`config.mk`:
```
export PLATFORM = ihp-sg13g2
export DESIGN_NAME = scie_arbiter_flat
export DESIGN_NICKNAME = d
export VERILOG_FILES = /design/src/rtl/scie_arbiter_if.sv /design/src/rtl/scie_arbiter.sv /design/src/flat_wrapper.sv
export SDC_FILE = /design/constraint.sdc
export NUM_CORES = 1
export LEC_CHECK = 0
export ABC_AREA = 1
export ABC_CLOCK_PERIOD_IN_PS = 1780
export BUFFER_PORTS_ARGS = -buffer_cell sg13g2_buf_4
export CELL_PAD_IN_SITES_DETAIL_PLACEMENT = 1
export CELL_PAD_IN_SITES_GLOBAL_PLACEMENT = 2
export CORE_MARGIN = 22
export CORE_UTILIZATION = 13
export DETAILED_ROUTE_END_ITERATION = 10
export PLACE_DENSITY = 0.95
export SYNTH_ARGS = -nofsm -noshare
export SYNTH_HDL_FRONTEND = slang
export SYNTH_SLANG_ARGS = --single-unit
```
`constraint.sdc`:
```
create_clock -name clock -period 1.78 [get_ports clock]
set_input_delay 0.178 -clock clock [delete_from_list [all_inputs] [get_ports clock]]
set_output_delay 0.178 -clock clock [all_outputs]
set_load 0.005 [all_outputs]
```
`src/rtl/scie_arbiter_if.sv`:
```
// scie_arbiter_if: one requester channel of the SCIE arbiter
// master = requester side, slave = arbiter side
// valid/ready/lock : issue handshake; lock holds the grant after this transfer
// insn/rs1/rs2     : instruction word and operands
// rsp_valid/rsp_rd : one-cycle result pulse and result data
interface scie_arbiter_if;
   logic        valid, ready, lock, rsp_valid;
   logic [31:0] insn, rs1, rs2, rsp_rd;
   modport master(output valid, lock, insn, rs1, rs2, input ready, rsp_valid, rsp_rd);
   modport slave(input valid, lock, insn, rs1, rs2, output ready, rsp_valid, rsp_rd);
endinterface

```
`src/rtl/scie_arbiter.sv`:
```
// scie_arbiter: two-requester arbiter in front of a shared pipelined SCIE unit
// clock, reset      : rising-edge clock, synchronous active-low reset
// req0, req1        : requester channels (scie_arbiter_if.slave)
// scie_valid/insn/rs1/rs2 : issue port to the SCIE unit
// scie_rd           : SCIE result, valid LATENCY cycles after its issue
// perf_issue0/1, perf_conflict : counters, present only with SCIE_ARB_PERF_EN
module scie_arbiter #(
   parameter int LATENCY = 1
) (
   input  logic        clock,
   input  logic        reset,
   scie_arbiter_if.slave req0,
   scie_arbiter_if.slave req1,
   output logic        scie_valid,
   output logic [31:0] scie_insn,
   output logic [31:0] scie_rs1,
   output logic [31:0] scie_rs2,
   input  logic [31:0] scie_rd
`ifdef SCIE_ARB_PERF_EN
   ,
   output logic [31:0] perf_issue0,
   output logic [31:0] perf_issue1,
   output logic [31:0] perf_conflict
`endif
);
   typedef enum logic [1:0] {IDLE, LOCK0, LOCK1} state_t;
   state_t state, state_nxt;
   logic ptr, ready0, ready1, fire;
   logic [LATENCY-1:0] tag_v, tag_id;
   logic [LATENCY:0] tag_v_sh, tag_id_sh;
   logic exit_v, exit_id;
   always_ff @(posedge clock) begin
      if (!reset) state <= IDLE;
      else state <= state_nxt;
   end
   always_comb begin
      state_nxt = ready0 && state == IDLE && req0.lock ? LOCK0 :
                  ready1 && state == IDLE && req1.lock ? LOCK1 :
                  (ready0 && state == LOCK0 && !req0.lock) ||
                  (ready1 && state == LOCK1 && !req1.lock) ? IDLE : state;
   end
   // Ready already includes valid, so ready doubles as "transfer fires".
   // Everything is forced low while reset is held so outputs read 0.
   always_comb begin
      ready0 = reset && req0.valid && (state == LOCK0 || (state == IDLE && (!req1.valid || !ptr)));
      ready1 = reset && req1.valid && (state == LOCK1 || (state == IDLE && (!req0.valid || ptr)));
      fire   = ready0 || ready1;
      scie_valid = fire;
      scie_insn  = ready0 ? req0.insn : ready1 ? req1.insn : '0;
      scie_rs1   = ready0 ? req0.rs1  : ready1 ? req1.rs1  : '0;
      scie_rs2   = ready0 ? req0.rs2  : ready1 ? req1.rs2  : '0;
   end
   assign req0.ready = ready0;
   assign req1.ready = ready1;
   // Tag pipe: bit 0 enters on issue, bit LATENCY-1 exits alongside scie_rd.
   assign tag_v_sh  = {tag_v, fire};
   assign tag_id_sh = {tag_id, ready1};
   always_ff @(posedge clock) begin
      if (!reset) begin
         ptr    <= 1'b0;
         tag_v  <= '0;
         tag_id <= '0;
      end else begin
         ptr    <= fire ? ready0 : ptr;
         tag_v  <= tag_v_sh[LATENCY-1:0];
         tag_id <= tag_id_sh[LATENCY-1:0];
      end
   end
   assign exit_v         = reset && tag_v[LATENCY-1];
   assign exit_id        = tag_id[LATENCY-1];
   assign req0.rsp_valid = exit_v && !exit_id;
   assign req1.rsp_valid = exit_v && exit_id;
   assign req0.rsp_rd    = req0.rsp_valid ? scie_rd : '0;
   assign req1.rsp_rd    = req1.rsp_valid ? scie_rd : '0;
`ifdef SCIE_ARB_PERF_EN
   always_ff @(posedge clock) begin
      if (!reset) begin
         perf_issue0   <= '0;
         perf_issue1   <= '0;
         perf_conflict <= '0;
      end else begin
         perf_issue0   <= perf_issue0 + 32'(ready0);
         perf_issue1   <= perf_issue1 + 32'(ready1);
         perf_conflict <= perf_conflict + 32'((req0.valid && !ready0) || (req1.valid && !ready1));
      end
   end
`endif
endmodule

```
`src/flat_wrapper.sv`:
```
// flat-port wrapper written by rule: the top's interface ports become plain ports
module scie_arbiter_flat 
#(
   parameter int LATENCY = 1
)
  (clock, reset, scie_valid, scie_insn, scie_rs1, scie_rs2, scie_rd, req0_valid, req0_lock, req0_insn, req0_rs1, req0_rs2, req0_ready, req0_rsp_valid, req0_rsp_rd, req1_valid, req1_lock, req1_insn, req1_rs1, req1_rs2, req1_ready, req1_rsp_valid, req1_rsp_rd);
  scie_arbiter_if req0_i ();
  scie_arbiter_if req1_i ();
  input  logic clock;
  input  logic reset;
  output logic scie_valid;
  output logic [31:0] scie_insn;
  output logic [31:0] scie_rs1;
  output logic [31:0] scie_rs2;
  input  logic [31:0] scie_rd;
  input wire logic [$bits(req0_i.valid)-1:0] req0_valid;
  input wire logic [$bits(req0_i.lock)-1:0] req0_lock;
  input wire logic [$bits(req0_i.insn)-1:0] req0_insn;
  input wire logic [$bits(req0_i.rs1)-1:0] req0_rs1;
  input wire logic [$bits(req0_i.rs2)-1:0] req0_rs2;
  output wire logic [$bits(req0_i.ready)-1:0] req0_ready;
  output wire logic [$bits(req0_i.rsp_valid)-1:0] req0_rsp_valid;
  output wire logic [$bits(req0_i.rsp_rd)-1:0] req0_rsp_rd;
  input wire logic [$bits(req1_i.valid)-1:0] req1_valid;
  input wire logic [$bits(req1_i.lock)-1:0] req1_lock;
  input wire logic [$bits(req1_i.insn)-1:0] req1_insn;
  input wire logic [$bits(req1_i.rs1)-1:0] req1_rs1;
  input wire logic [$bits(req1_i.rs2)-1:0] req1_rs2;
  output wire logic [$bits(req1_i.ready)-1:0] req1_ready;
  output wire logic [$bits(req1_i.rsp_valid)-1:0] req1_rsp_valid;
  output wire logic [$bits(req1_i.rsp_rd)-1:0] req1_rsp_rd;
  assign req0_i.valid = req0_valid;
  assign req0_i.lock = req0_lock;
  assign req0_i.insn = req0_insn;
  assign req0_i.rs1 = req0_rs1;
  assign req0_i.rs2 = req0_rs2;
  assign req0_ready = req0_i.ready;
  assign req0_rsp_valid = req0_i.rsp_valid;
  assign req0_rsp_rd = req0_i.rsp_rd;
  assign req1_i.valid = req1_valid;
  assign req1_i.lock = req1_lock;
  assign req1_i.insn = req1_insn;
  assign req1_i.rs1 = req1_rs1;
  assign req1_i.rs2 = req1_rs2;
  assign req1_ready = req1_i.ready;
  assign req1_rsp_valid = req1_i.rsp_valid;
  assign req1_rsp_rd = req1_i.rsp_rd;
  scie_arbiter #(.LATENCY(LATENCY)) u_core (.clock(clock), .reset(reset), .req0(req0_i), .req1(req1_i), .scie_valid(scie_valid), .scie_insn(scie_insn), .scie_rs1(scie_rs1), .scie_rs2(scie_rs2), .scie_rd(scie_rd));
endmodule
```
== Yosys cells after proc, flatten, opt, wreduce, memory -nomap -nowiden ==
Cells that the tools add are included.
Storage, ports and cells
  flip-flop bits (word level): 5
  bits of input ports: 230
  word-level logic and storage cells: 52
Operators by class
  eq/ne operators: 2
  mux-type cells: 11
  bitwise gates (word level): 1
  reduce and logical (&&, ||, !) cells: 33
Operators with widths (number)
  $mux W32: 8
  $logic_and A1 B1 Y1: 17
  $logic_not A1 Y1: 6
  $logic_or A1 B1 Y1: 6
  $mux W2: 2
  $reduce_bool A3 Y1: 1
  $eq A2 B1 Y1 const B: 1
  $eq A2 B2 Y1 const B: 1
  $logic_not A2 Y1: 1
  $reduce_bool A2 Y1: 1
  $reduce_or A2 Y1: 1
  $mux W1: 1
  $not A1 Y1: 1

== Logic depth before layout (Yosys ltp) ==
Gate-level depths: netlist of run 1.
  depth in word-level cells: 11
  mapped depth: 9
  gate-level depth less buffers: 8

== Least setup slack after synthesis of run 1 ==
OpenSTA, ideal clock, no wires.
  path type: register -> output
  start: register u_core.state[0]
  end: output port scie_insn[10]
  arrival: 0.732 ns
  data required time: 1.602 ns
  slack: 0.870 ns
  stages on the path, launching flop included: 9
  buffers on the path: 3
  cells stage by stage: dfrbpq_1 inv_4 nand3_1 nor2_2 buf_8 buf_8 buf_8 nand2_2 o21ai_1
On the way
  longest elaborated chain between the ends: 6
  elaborated cells between the ends (all ways): 11
  classes of those cells: eq/ne (2); mux (2); reduce/logical (7)
Ends and longest elaborated chain
  start: declaration: line scie_arbiter.sv:27  | state_t state, state_nxt;
  start signal: assignment: line scie_arbiter.sv:34  | else state <= state_nxt;
  $logic_not A2 Y1: line scie_arbiter.sv:45, scie_arbiter.sv:46
  $logic_and A1 B1 Y1: line scie_arbiter.sv:46  | ready1 = reset && req1.valid && (state == LOCK1 || (state == IDLE && (!req0.valid || ptr)));
  $logic_or A1 B1 Y1: line scie_arbiter.sv:46
  $logic_and A1 B1 Y1: line scie_arbiter.sv:46
  $mux W32: line scie_arbiter.sv:49  | scie_insn = ready0 ? req0.insn : ready1 ? req1.insn : '0;
  $mux W32 *: line scie_arbiter.sv:49
  end: declaration: line flat_wrapper.sv:12  | output logic [31:0] scie_insn;
Mark *: on every way between the ends. The rest lies on a longest branch, timed or not.

== Worst setup path in the final report of run 1 ==
  start: register u_core.state[1]
  end: output port scie_insn[22]
The elaborated chain is that of the path after synthesis.

==> results of run 1 <==
metrics by stage:
stage / hold slack [ps] / total power, mW / worst slack, ps / utilization [%]
final: 238 / 1.09 / 293 / 33.9
after global routing: 245 / 1.17 / 137 / 33.9
after CTS: 235 / 1.11 / 242 / 33.9
after detailed placement: 335 / 0.935 / 343 / 33.6
after global placement: 326 / 0.924 / 379 / 33.6
after floorplan: 264 / 0.373 / 870 / -
area by class of cell:
cell class                      instances  area share, %
Tie cell                                5          0.381
Inverter                              135           7.80
Sequential cell                         5           2.57
Multi-Input combinational cell        286           24.5
Timing Repair Buffer                  440           64.0
Clock inverter                          1         0.0572
Clock buffer                            3          0.744
worst min path at each step:
stage / to / depth (start not counted) / slack [ps] / start
3_3_place_gp: u_core.ptr / 2 / 330 / u_core.ptr
6_report: u_core.state[1] / 3 / 240 / reset
2_1_floorplan: u_core.state[1] / 2 / 260 / reset
5_1_grt: u_core.state[1] / 3 / 240 / reset
3_5_place_dp: u_core.ptr / 2 / 330 / u_core.ptr
4_1_cts: u_core.state[1] / 3 / 230 / reset
registers in the layout, indices dropped and copies added, names as in the netlist:
signal          flops
u_core.exit_id      1
u_core.ptr          1
u_core.state        2
u_core.tag_v        1
critical path: stages (launching register included):
cell and delay [ps]:
dfrbpq_1 210, inv_2 50, nand2_2 70, nor2_2 70, nand2_1 100, buf_8 110, buf_1 130, buf_1 170
o21ai_1 140, buf_4 130
power breakdown:
group	switching, mW	internal, mW
sequential	0.00338	0.161
clock	0.0411	0.125
combinational	0.283	0.480
routing by layer:
| layer | track usage, % | vias to the layer above | part of all wire, % |
|---|---|---|---|
| Metal4 | 0 | 2 | 0.59 |
| Metal2 | 18.5 | 1737 | 53 |
| Metal5 | 0 | - | 0.25 |
| Metal1 | - | 2156 | - |
| Metal3 | 12.4 | 36 | 46 |
synthesized netlist by cell type:
master	count
nand2_1	93
a21oi_1	5
tiehi	1
nor2_1	70
and2_1	1
nand3_1	5
buf_4	1
dfrbpq_1	5
inv_4	1
nor2_2	2
nor2b_1	2
inv_1	133
buf_16	1
inv_2	1
nor3_2	1
o21ai_1	96
nand2_2	11
buf_1	6
buf_8	8
buf_2	12
logic make-up (layout without fill, tap and decap cells):
group / Yosys count / after routing
simple gates: 185 / 185
compound gates: 101 / 101
buf+inv: 163 / 579
flops: 5 / 5
other cells: 1 / 5
==> reports/qor.yml, run 1 <==
run_status:
  status: "completed"
routing:
  vias_per_cell: 4.49
  drt-metal2-wl_um: 14300
  metal4_length_um: 160
  drtIter0Drc: 110
  route.metal3.wl_um: 12400
  route.detailed.drc: 0
  ant_nets: 0
  wl_um: 27000
  dr.pass1.iters: 4
  wl_per_cell_um: 30.8
  num_vias: 3931
hold_path:
  hold_class: "primary input to flip-flop"
finish:
  multi_input_area_um2: 2330
  layout.nets: 1106
  final_area_um2: 9520
  layout_commonest_cell: "buf_4"
  syn2layout_area_growth_pct: 155
  final_cell_mix: "394 x buf_4, 134 x inv_1, 96 x o21ai_1"
  stdcell_count: 875
  diodes: 0
  layout-drive-gt1-share_pct: 47.5
  regArea_um2: 245
  fillers: 2272
cts:
  path_clk_slew_ps: 20
  holdBufCountCts: 0
  cts.htree.levels: 1
  cts_tree: "built"
  cts.sinks: 5
  clk_latency_ps: 120
  clockBufferDepth: 2
  ctsResizeCount: 0
  cts_root_buf: "buf_8"
  cts_buffers: 3
  postCtsSetupBuffers: 0
yosys:
  synth_seq_cells: 5
  synthCells: 455
  synthXorXnorAreaFrac_pct: 0
  yosysTopAreaCell: "o21ai_1"
  synthMuxAreaShare_pct: 0
  yosys_warnings: 1
  netlist_area_um2: 3720
  ys_seq_area_share_pct: 6.58
  synth_comb_area_leader: "simple AND/OR/NAND/NOR gates"
  synth_area_per_cell_um2: 8.19
  synth_compound_area_share_pct: 24.6
  yosys.cell_types.count: 20
  synth_top_area_share_pct: 23.4
  synthSimpleGateAreaFrac_pct: 37.9
  synth_area_leaders: "o21ai_1 23%, inv_1 19%, nand2_1 18%"
timing:
  setup_tns_ps: 0
  setup_viol: 0
  worst_pin_slew_ps: 215
  fin_crit_ps: 1490
  drv_fanout: 0
  drv_slew: 0
  grt_setup_unrepaired: "false"
  fmax_mhz: 673
  relSlewSlack_pct: 91.4
  hold_violations: 0
  finClkSkew_ps: 2.12
  final.period_utilization_pct: 83.5
pwr:
  ir_worst_vdd_v: 0.00579
  p_leak_nw: 1160
  pwr_density_cell_nw_per_um2: 115
setup_path:
  worstSetupEndpointType: "primary output"
  critical_path_class: "flip-flop to primary output"
  r2r_cells: 9
  r2r_start: "u_core.state[1]"
  reg2reg_setup_slack_ps: 610
  cp.arrival_ps: 1310
  critical_path.max_fanout: 8
  crit_path_end: "scie_insn[22]"
  r2r_end: "u_core.state[0]"
  crit_start: "u_core.state[1]"
  cp.required_ps: 1600
  startpoint_type: "flip-flop"
placed_design:
  dp_hpwl_um: 25400
  place_area_um2: 9440
  place_inst: 871
  portBuffers: 394
  gp_congestion: 0.643
grt:
  grt_max_degree: 9
  overflow: 0
  grt_pass1_vias: 4305
  grt_pass1_wl_um: 37000
  grt_usage_pct: 7.57
  antenna_found_initial: 0
job:
  maxCapViolations: 0
floorplanning:
  dieArea_um2: 45500
  die_x_um: 213
  fp.coreArea_um2: 28100
  rows: 44
  die_y_um: 213
  start_util_pct: 13.3
  tapCellCount: 0
  num_io_pins: 395
No activity file was read; power rests on OpenSTA's default activity.
==> run 2: changes to the inputs <==
--- a/config.mk
+++ b/config.mk
@@ -6,14 +6,14 @@
 export NUM_CORES = 1
 export LEC_CHECK = 0
 export ABC_AREA = 1
-export ABC_CLOCK_PERIOD_IN_PS = 1780
+export ABC_CLOCK_PERIOD_IN_PS = 1400
 export BUFFER_PORTS_ARGS = -buffer_cell sg13g2_buf_4
 export CELL_PAD_IN_SITES_DETAIL_PLACEMENT = 1
 export CELL_PAD_IN_SITES_GLOBAL_PLACEMENT = 2
 export CORE_MARGIN = 22
-export CORE_UTILIZATION = 13
+export CORE_UTILIZATION = 12
 export DETAILED_ROUTE_END_ITERATION = 10
-export PLACE_DENSITY = 0.95
+export PLACE_DENSITY = 0.91
 export SYNTH_ARGS = -nofsm -noshare
 export SYNTH_HDL_FRONTEND = slang
 export SYNTH_SLANG_ARGS = --single-unit
==> constraint.sdc (replaced) <==
create_clock -name clock -period 1.4 [get_ports clock]
set_input_delay 0.14 -clock clock [delete_from_list [all_inputs] [get_ports clock]]
set_output_delay 0.14 -clock clock [all_outputs]
set_load 0.005 [all_outputs]
==> run 2 against run 1 <==
Effect of this change: design area up 1.6%; setup slack worse by 180 ps; highest routed layer unchanged; worst hold slack got worse by 37 ps; largest cell class unchanged; flip-flop and latch count unchanged; clock-buffer cell count unchanged.
==> reports/qor.yml, run 2 (synthesis gave the netlist of run 1 again) <==
timing:
  drv_slew: 0  # unchanged
  relSlewSlack_pct: 92.6  # was 91.4%
  fin_crit_ps: 1280
  hold_violations: 0  # unchanged
  fmax_mhz: 779
  grt_setup_unrepaired: "true"  # was false
  finClkSkew_ps: 0.591  # was 2.12 ps
  worst_pin_slew_ps: 185  # was 215 ps
  drv_fanout: 0  # unchanged
  setup_tns_ps: 0  # unchanged
  setup_slack_ps: 117  # was 293 ps
  final.period_utilization_pct: 91.7
  setup_viol: 0  # unchanged
grt:
  use_metal4_pct: 0  # unchanged
  grt_pass1_vias: 4276  # was 4305
  antenna_found_initial: 0  # unchanged
  grt_usage_pct: 7.13  # was 7.57%
  overflow: 0  # unchanged
  grt-busiest-layer: "Metal2"  # unchanged
  metal3_usage_pct: 12.2  # was 12.4%
  grt_max_degree: 9  # unchanged
  grt_pass1_wl_um: 37200  # was 37000 um
  use_metal2_pct: 16.8  # was 18.5%
placed_design:
  gp_congestion: 0.641  # was 0.643
  place_area_um2: 9530  # was 9440 um^2
  dp_hpwl_um: 25700  # was 25400 um
  portBuffers: 394  # unchanged
  pre_cts_ws_ps: 140  # was 343 ps
routing:
  wl_um: 27300  # was 27000 um
  drtIter0Drc: 164  # was 110
  ant_nets: 0  # unchanged
  vias_per_cell: 4.52  # was 4.49
  drt-metal2-wl_um: 14100  # was 14300 um
  route.metal3.wl_um: 13100  # was 12400 um
  wl_per_cell_um: 31.0  # was 30.8 um
  metal4_length_um: 78  # was 160 um
  route.detailed.drc: 0  # unchanged
  dr.pass1.iters: 4  # unchanged
  num_vias: 3989  # was 3931
cts:
  clockBufferDepth: 2  # unchanged
  cts_tree: "built"  # unchanged
  path_clk_slew_ps: 20  # about the same
  cts_root_buf: "buf_8"  # unchanged
  cts.sinks: 5  # unchanged
  cts.htree.levels: 1  # unchanged
  holdBufCountCts: 0  # unchanged
  cts_buffers: 3  # unchanged
  clk_latency_ps: 120  # about the same
run_status:
  status: "completed"  # unchanged
setup_path:
  crit_start: "u_core.state[1]"  # unchanged
  path_cells: "inv_2, nand2_2, nor2_2, nand2_2, buf_8, buf_4, buf_2, o21ai_1, buf_4"  # was inv_2, nand2_2, nor2_2, nand2_1, buf_8, buf_1, buf_1, o21ai_1, buf_4
  startpoint_type: "flip-flop"  # unchanged
  r2r_start: "u_core.state[0]"  # was u_core.state[1]
  critical_path_class: "flip-flop to primary output"  # unchanged
  critical_path.max_fanout: 8  # unchanged
  cp.arrival_ps: 1140  # was 1310 ps
  cp.required_ps: 1260  # was 1600 ps
  crit_buf_inv: 5  # unchanged
  r2r_cells: 7  # was 9
  critPathMaxStageDelay_ps: 210  # about the same
  slowest_stage: "dfrbpq_1"  # unchanged
  worstSetupEndpointType: "primary output"  # unchanged
  critical-path-top-delay-family: "buffers and inverters"  # unchanged
  cp_num_cells: 9  # unchanged
finish:
  diodes: 0  # unchanged
  largest_reg_flops: 2  # unchanged
  top_register: "u_core.state"  # unchanged
  final_area_um2: 9670  # was 9520 um^2
  layout-drive-gt1-share_pct: 49.7  # was 47.5%
  layout.nets: 1114  # was 1106
  layout_commonest_cell: "buf_4"  # unchanged
  syn2layout_area_growth_pct: 160  # was 155%
  final_cell_mix: "404 x buf_4, 134 x inv_1, 96 x o21ai_1"  # was 394 x buf_4, 134 x inv_1, 96 x o21ai_1
floorplanning:
  die_y_um: 220  # was 213 um
  rows: 46  # was 44
  tapCellCount: 0  # unchanged
  dieArea_um2: 48500  # was 45500 um^2
  num_io_pins: 395  # unchanged
  start_util_pct: 12.2  # was 13.3%
  die_x_um: 220  # was 213 um
  fp.coreArea_um2: 30500  # was 28100 um^2
hold_path:
  hold_class: "primary input to flip-flop"  # unchanged
  min-delay-start: "reset"  # unchanged
  holdPathStages: 3  # unchanged
pwr:
  pwr_density_cell_nw_per_um2: 146  # was 115 nW/um^2
  ir_worst_vdd_v: 0.00144  # was 0.00579 V
  p_leak_nw: 1310  # was 1160 nW
job:
  maxCapViolations: 0  # unchanged
[run 2: area by class of cell]
| type | count | area, um^2 |
|---|---|---|
| Sequential cell | 5 | 247 |
| Clock buffer | 3 | 70.8 |
| Fill cell | 2436 | 20900 |
| Clock inverter | 1 | 5.44 |
| Tie cell | 5 | 36.3 |
| Multi-Input combinational cell | 286 | 2330 |
| Timing Repair Buffer | 448 | 6240 |
| Inverter | 135 | 742 |
[run 2: per-layer routing]
layer | part of all wire, % | vias to the layer above
Metal4 | 0.29 | 4
Metal3 | 48 | 38
Metal5 | 0.21 | -
Metal2 | 52 | 1774
Metal1 | - | 2173
[run 2: tightest hold or removal path: cells and delay by family]
family	cells	cell delay, ps
buffers and inverters	1	70
and+or+nand+nor	1	40
AOI/OAI and AO/OA	1	30
[run 2: final timing paths]
path                                   endpoint  slack (ps)
worst max-delay path               scie_rs1[28]         120
worst min-delay path            u_core.state[1]         200
worst max register to register  u_core.state[1]         360
worst min register to register       u_core.ptr         330
[run 2: stage by stage]
stage	hold slack [ps]	utilization, %	std cells	power, mW
5_1_grt	215	31.7	883	1.51
3_5_place_dp	328	31.2	878	1.20
2_1_floorplan	226	-	459	0.474
6_report	201	31.7	883	1.42
4_1_cts	202	31.5	882	1.42
3_3_place_gp	322	31.2	878	1.19
[run 2: where the power goes]
part           switching, mW  internal, mW
registers            0.00428         0.205
logic                  0.363         0.631
clock network         0.0537         0.159
[run 2: repair_timing]
action / 4_1_cts / 5_1_grt
pin swaps: 0 / 4
resized for setup: 2 / 19
setup buffers: 0 / 1
gates cloned: 0 / 0
endpoints found under the setup margin: 5 / 76
==> run 3: changes to the inputs <==
==> constraint.sdc (replaced) <==
create_clock -name clock -period 1.4 [get_ports clock]
set_input_delay 0.14 -clock clock [delete_from_list [all_inputs] [get_ports clock]]
set_output_delay 0.14 -clock clock [all_outputs]
set_load 0.01 [all_outputs]
==> run 3 against run 2 <==
Effect of this change: power up 3.5%; critical path depth up 7; die area unchanged; combinational power up 5%; cell count up 1.1%; non-clock buffer count up 10; sequential share of layout area about the same; largest power group unchanged; highest routed layer is now Metal4; register-to-register slack worse by 340 ps; worst hold slack worse by 5.2 ps; routed wire length down 0.22%; largest cell class unchanged.
==> reports/qor.yml, run 3 (synthesis gave the netlist of run 1 again) <==
run_status:
  status: "completed"  # unchanged
cts:
  clk_latency_ps: 120  # about the same
  cts.htree.levels: 1  # unchanged
  cts_tree: "built"  # unchanged
  holdBufCountCts: 0  # unchanged
  cts_root_buf: "buf_8"  # unchanged
  cts.sinks: 5  # unchanged
  clockBufferDepth: 2  # unchanged
  cts_buffers: 3  # unchanged
  path_clk_slew_ps: 20  # about the same
pwr:
  p_leak_nw: 1300  # was 1310 nW
  ir_worst_vdd_v: 0.00275  # was 0.00144 V
  report.power.total_mw: 1.47  # was 1.42 mW
  pwr_density_cell_nw_per_um2: 151  # was 146 nW/um^2
timing:
  grt_setup_unrepaired: "true"  # unchanged
  fin_crit_ps: 1380  # was 1280 ps
  finClkSkew_ps: 0.292  # was 0.591 ps
  hold_violations: 0  # unchanged
  final.period_utilization_pct: 98.3  # was 91.7%
  drv_fanout: 0  # unchanged
  setup_viol: 0  # unchanged
  setup_tns_ps: 0  # unchanged
  relSlewSlack_pct: 93.0  # was 92.6%
  fmax_mhz: 727  # was 779 MHz
  worst_pin_slew_ps: 175  # was 185 ps
  drv_slew: 0  # unchanged
  fin_hold_ws_ps: 196  # was 201 ps
setup_path:
  reg2reg_setup_slack_ps: 20  # was 360 ps
  cp_common_cell: "buf_1"
  cp.required_ps: 1400  # was 1260 ps
  critical_path.max_fanout: 4  # was 8
  r2r_end: "u_core.exit_id"  # was u_core.state[1]
  r2r_cells: 16  # was 7
  worstSetupEndpointType: "flip-flop"  # was primary output
  startpoint_type: "flip-flop"  # unchanged
  critical_path_class: "flip-flop to flip-flop"  # was flip-flop to primary output
  cp.arrival_ps: 1380  # was 1140 ps
  crit_buf_inv: 14  # was 5
  critPathMaxStageDelay_ps: 200  # was 210 ps
  slowest_stage: "dfrbpq_2"  # was dfrbpq_1
  critical-path-top-delay-family: "buffers and inverters"  # unchanged
  path_cells: "inv_4, nand3_1, buf_1, buf_1, buf_1, buf_1, buf_1, buf_1, buf_1, buf_1, buf_1, buf_1, buf_1, buf_1, buf_1, nor2_1"  # was inv_2, nand2_2, nor2_2, nand2_2, buf_8, buf_4, buf_2, o21ai_1, buf_4
  r2r_start: "u_core.state[0]"  # unchanged
finish:
  postLayoutCoreUtil_pct: 31.8  # was 31.7%
  layout.nets: 1124  # was 1114
  multi_input_area_um2: 2330  # unchanged
  final_cell_mix: "401 x buf_4, 134 x inv_1, 96 x o21ai_1"  # was 404 x buf_4, 134 x inv_1, 96 x o21ai_1
  regArea_um2: 247  # unchanged
  layout_commonest_cell: "buf_4"  # unchanged
  syn2layout_area_growth_pct: 161  # was 160%
  diodes: 0  # unchanged
  layout-drive-gt1-share_pct: 48.9  # was 49.7%
  largest_reg_flops: 2  # unchanged
  top_register: "u_core.state"  # unchanged
  fillers: 2432  # was 2436
placed_design:
  dp_hpwl_um: 25400  # was 25700 um
  gp_congestion: 0.632  # was 0.641
  portBuffers: 394  # unchanged
floorplanning:
  start_util_pct: 12.2  # unchanged
  num_io_pins: 395  # unchanged
  dieArea_um2: 48500  # unchanged
  die_y_um: 220  # unchanged
  tapCellCount: 0  # unchanged
  rows: 46  # unchanged
  die_x_um: 220  # unchanged
  fp.coreArea_um2: 30500  # unchanged
routing:
  wl_um: 27300  # about the same
  wl_per_cell_um: 30.5  # was 31.0 um
  vias_per_cell: 4.42  # was 4.52
  dr.pass1.iters: 4  # unchanged
  num_vias: 3947  # was 3989
  ant_nets: 0  # unchanged
  route.detailed.drc: 0  # unchanged
  drtIter0Drc: 135  # was 164
grt:
  use_metal4_pct: 0  # unchanged
  grt_pass1_vias: 4266  # was 4276
  grt_pass1_wl_um: 36700  # was 37200 um
  grt-busiest-layer: "Metal2"  # unchanged
  use_metal2_pct: 16.6  # was 16.8%
  overflow: 0  # unchanged
  metal3_usage_pct: 12.1  # was 12.2%
  antenna_found_initial: 0  # unchanged
  grt_usage_pct: 7.06  # was 7.13%
  grt_max_degree: 9  # unchanged
job:
  maxCapViolations: 0  # unchanged
hold_path:
  holdPathStages: 3  # unchanged
  holdPathEnd: "u_core.state[1]"  # unchanged
  hold_class: "primary input to flip-flop"  # unchanged
  min-delay-start: "reset"  # unchanged
==> run 3: repair_timing <==
action                     in CTS  in global routing
pin swaps                       0                  3
setup buffers                   0                 14
gates resized for setup         1                 16
setup endpoints to repair      22                 78
==> run 3: cell type report <==
type	instances	area share [%]
multi-input combinational	286	24.0
tie	5	0.373
clock inverter	1	0.0560
sequential	5	2.54
timing repair buffer	458	64.7
clock buffer	3	0.728
inverter	135	7.63
==> run 3: stage by stage <==
stage | setup slack (ps) | std cells | instance area, um^2
detailed placement | 85.8 | 875 | 9500
global route | -58.4 | 893 | 9730
CTS | 0.838 | 879 | 9580
finish | 24.1 | 893 | 9730
global placement | 109 | 875 | 9500
floorplan | 496 | 459 | 3750
==> run 3: worst reg2reg max path, delay by kind of cell (launching register included) <==
kind	cells	stage delay [ps]
and+or+nand+nor	2	160
DFF	1	200
buffers and inverters	14	900
==> run 3: layer usage <==
layer	wire length (um)	part of all wire, %	vias up
Metal5	0	0	-
Metal3	13200	48	20
Metal1	-	-	2192
Metal2	14000	51	1735
Metal4	120	0.44	0
==> run 3: how the worst max path moves through the flow <==
stage | slack (ps) | start | endpoint | cells past startpoint
finish | 20 | u_core.state[0] | u_core.exit_id | 16
detailed placement | 90 | reset | scie_rs2[28] | 8
global placement | 110 | reset | scie_rs1[2] | 8
floorplan | 500 | u_core.state[1] | scie_insn[0] | 8
global route | -60 | u_core.state[0] | u_core.exit_id | 16
CTS | 0.8 | u_core.state[0] | scie_rs2[29] | 8
==> run 3: where the power goes <==
group | internal [mW] | switching, mW | total, mW
clock | 0.159 | 0.0544 | 0.215
combinational | 0.634 | 0.409 | 1.04
sequential | 0.205 | 0.00419 | 0.209
total | 0.997 | 0.468 | 1.47
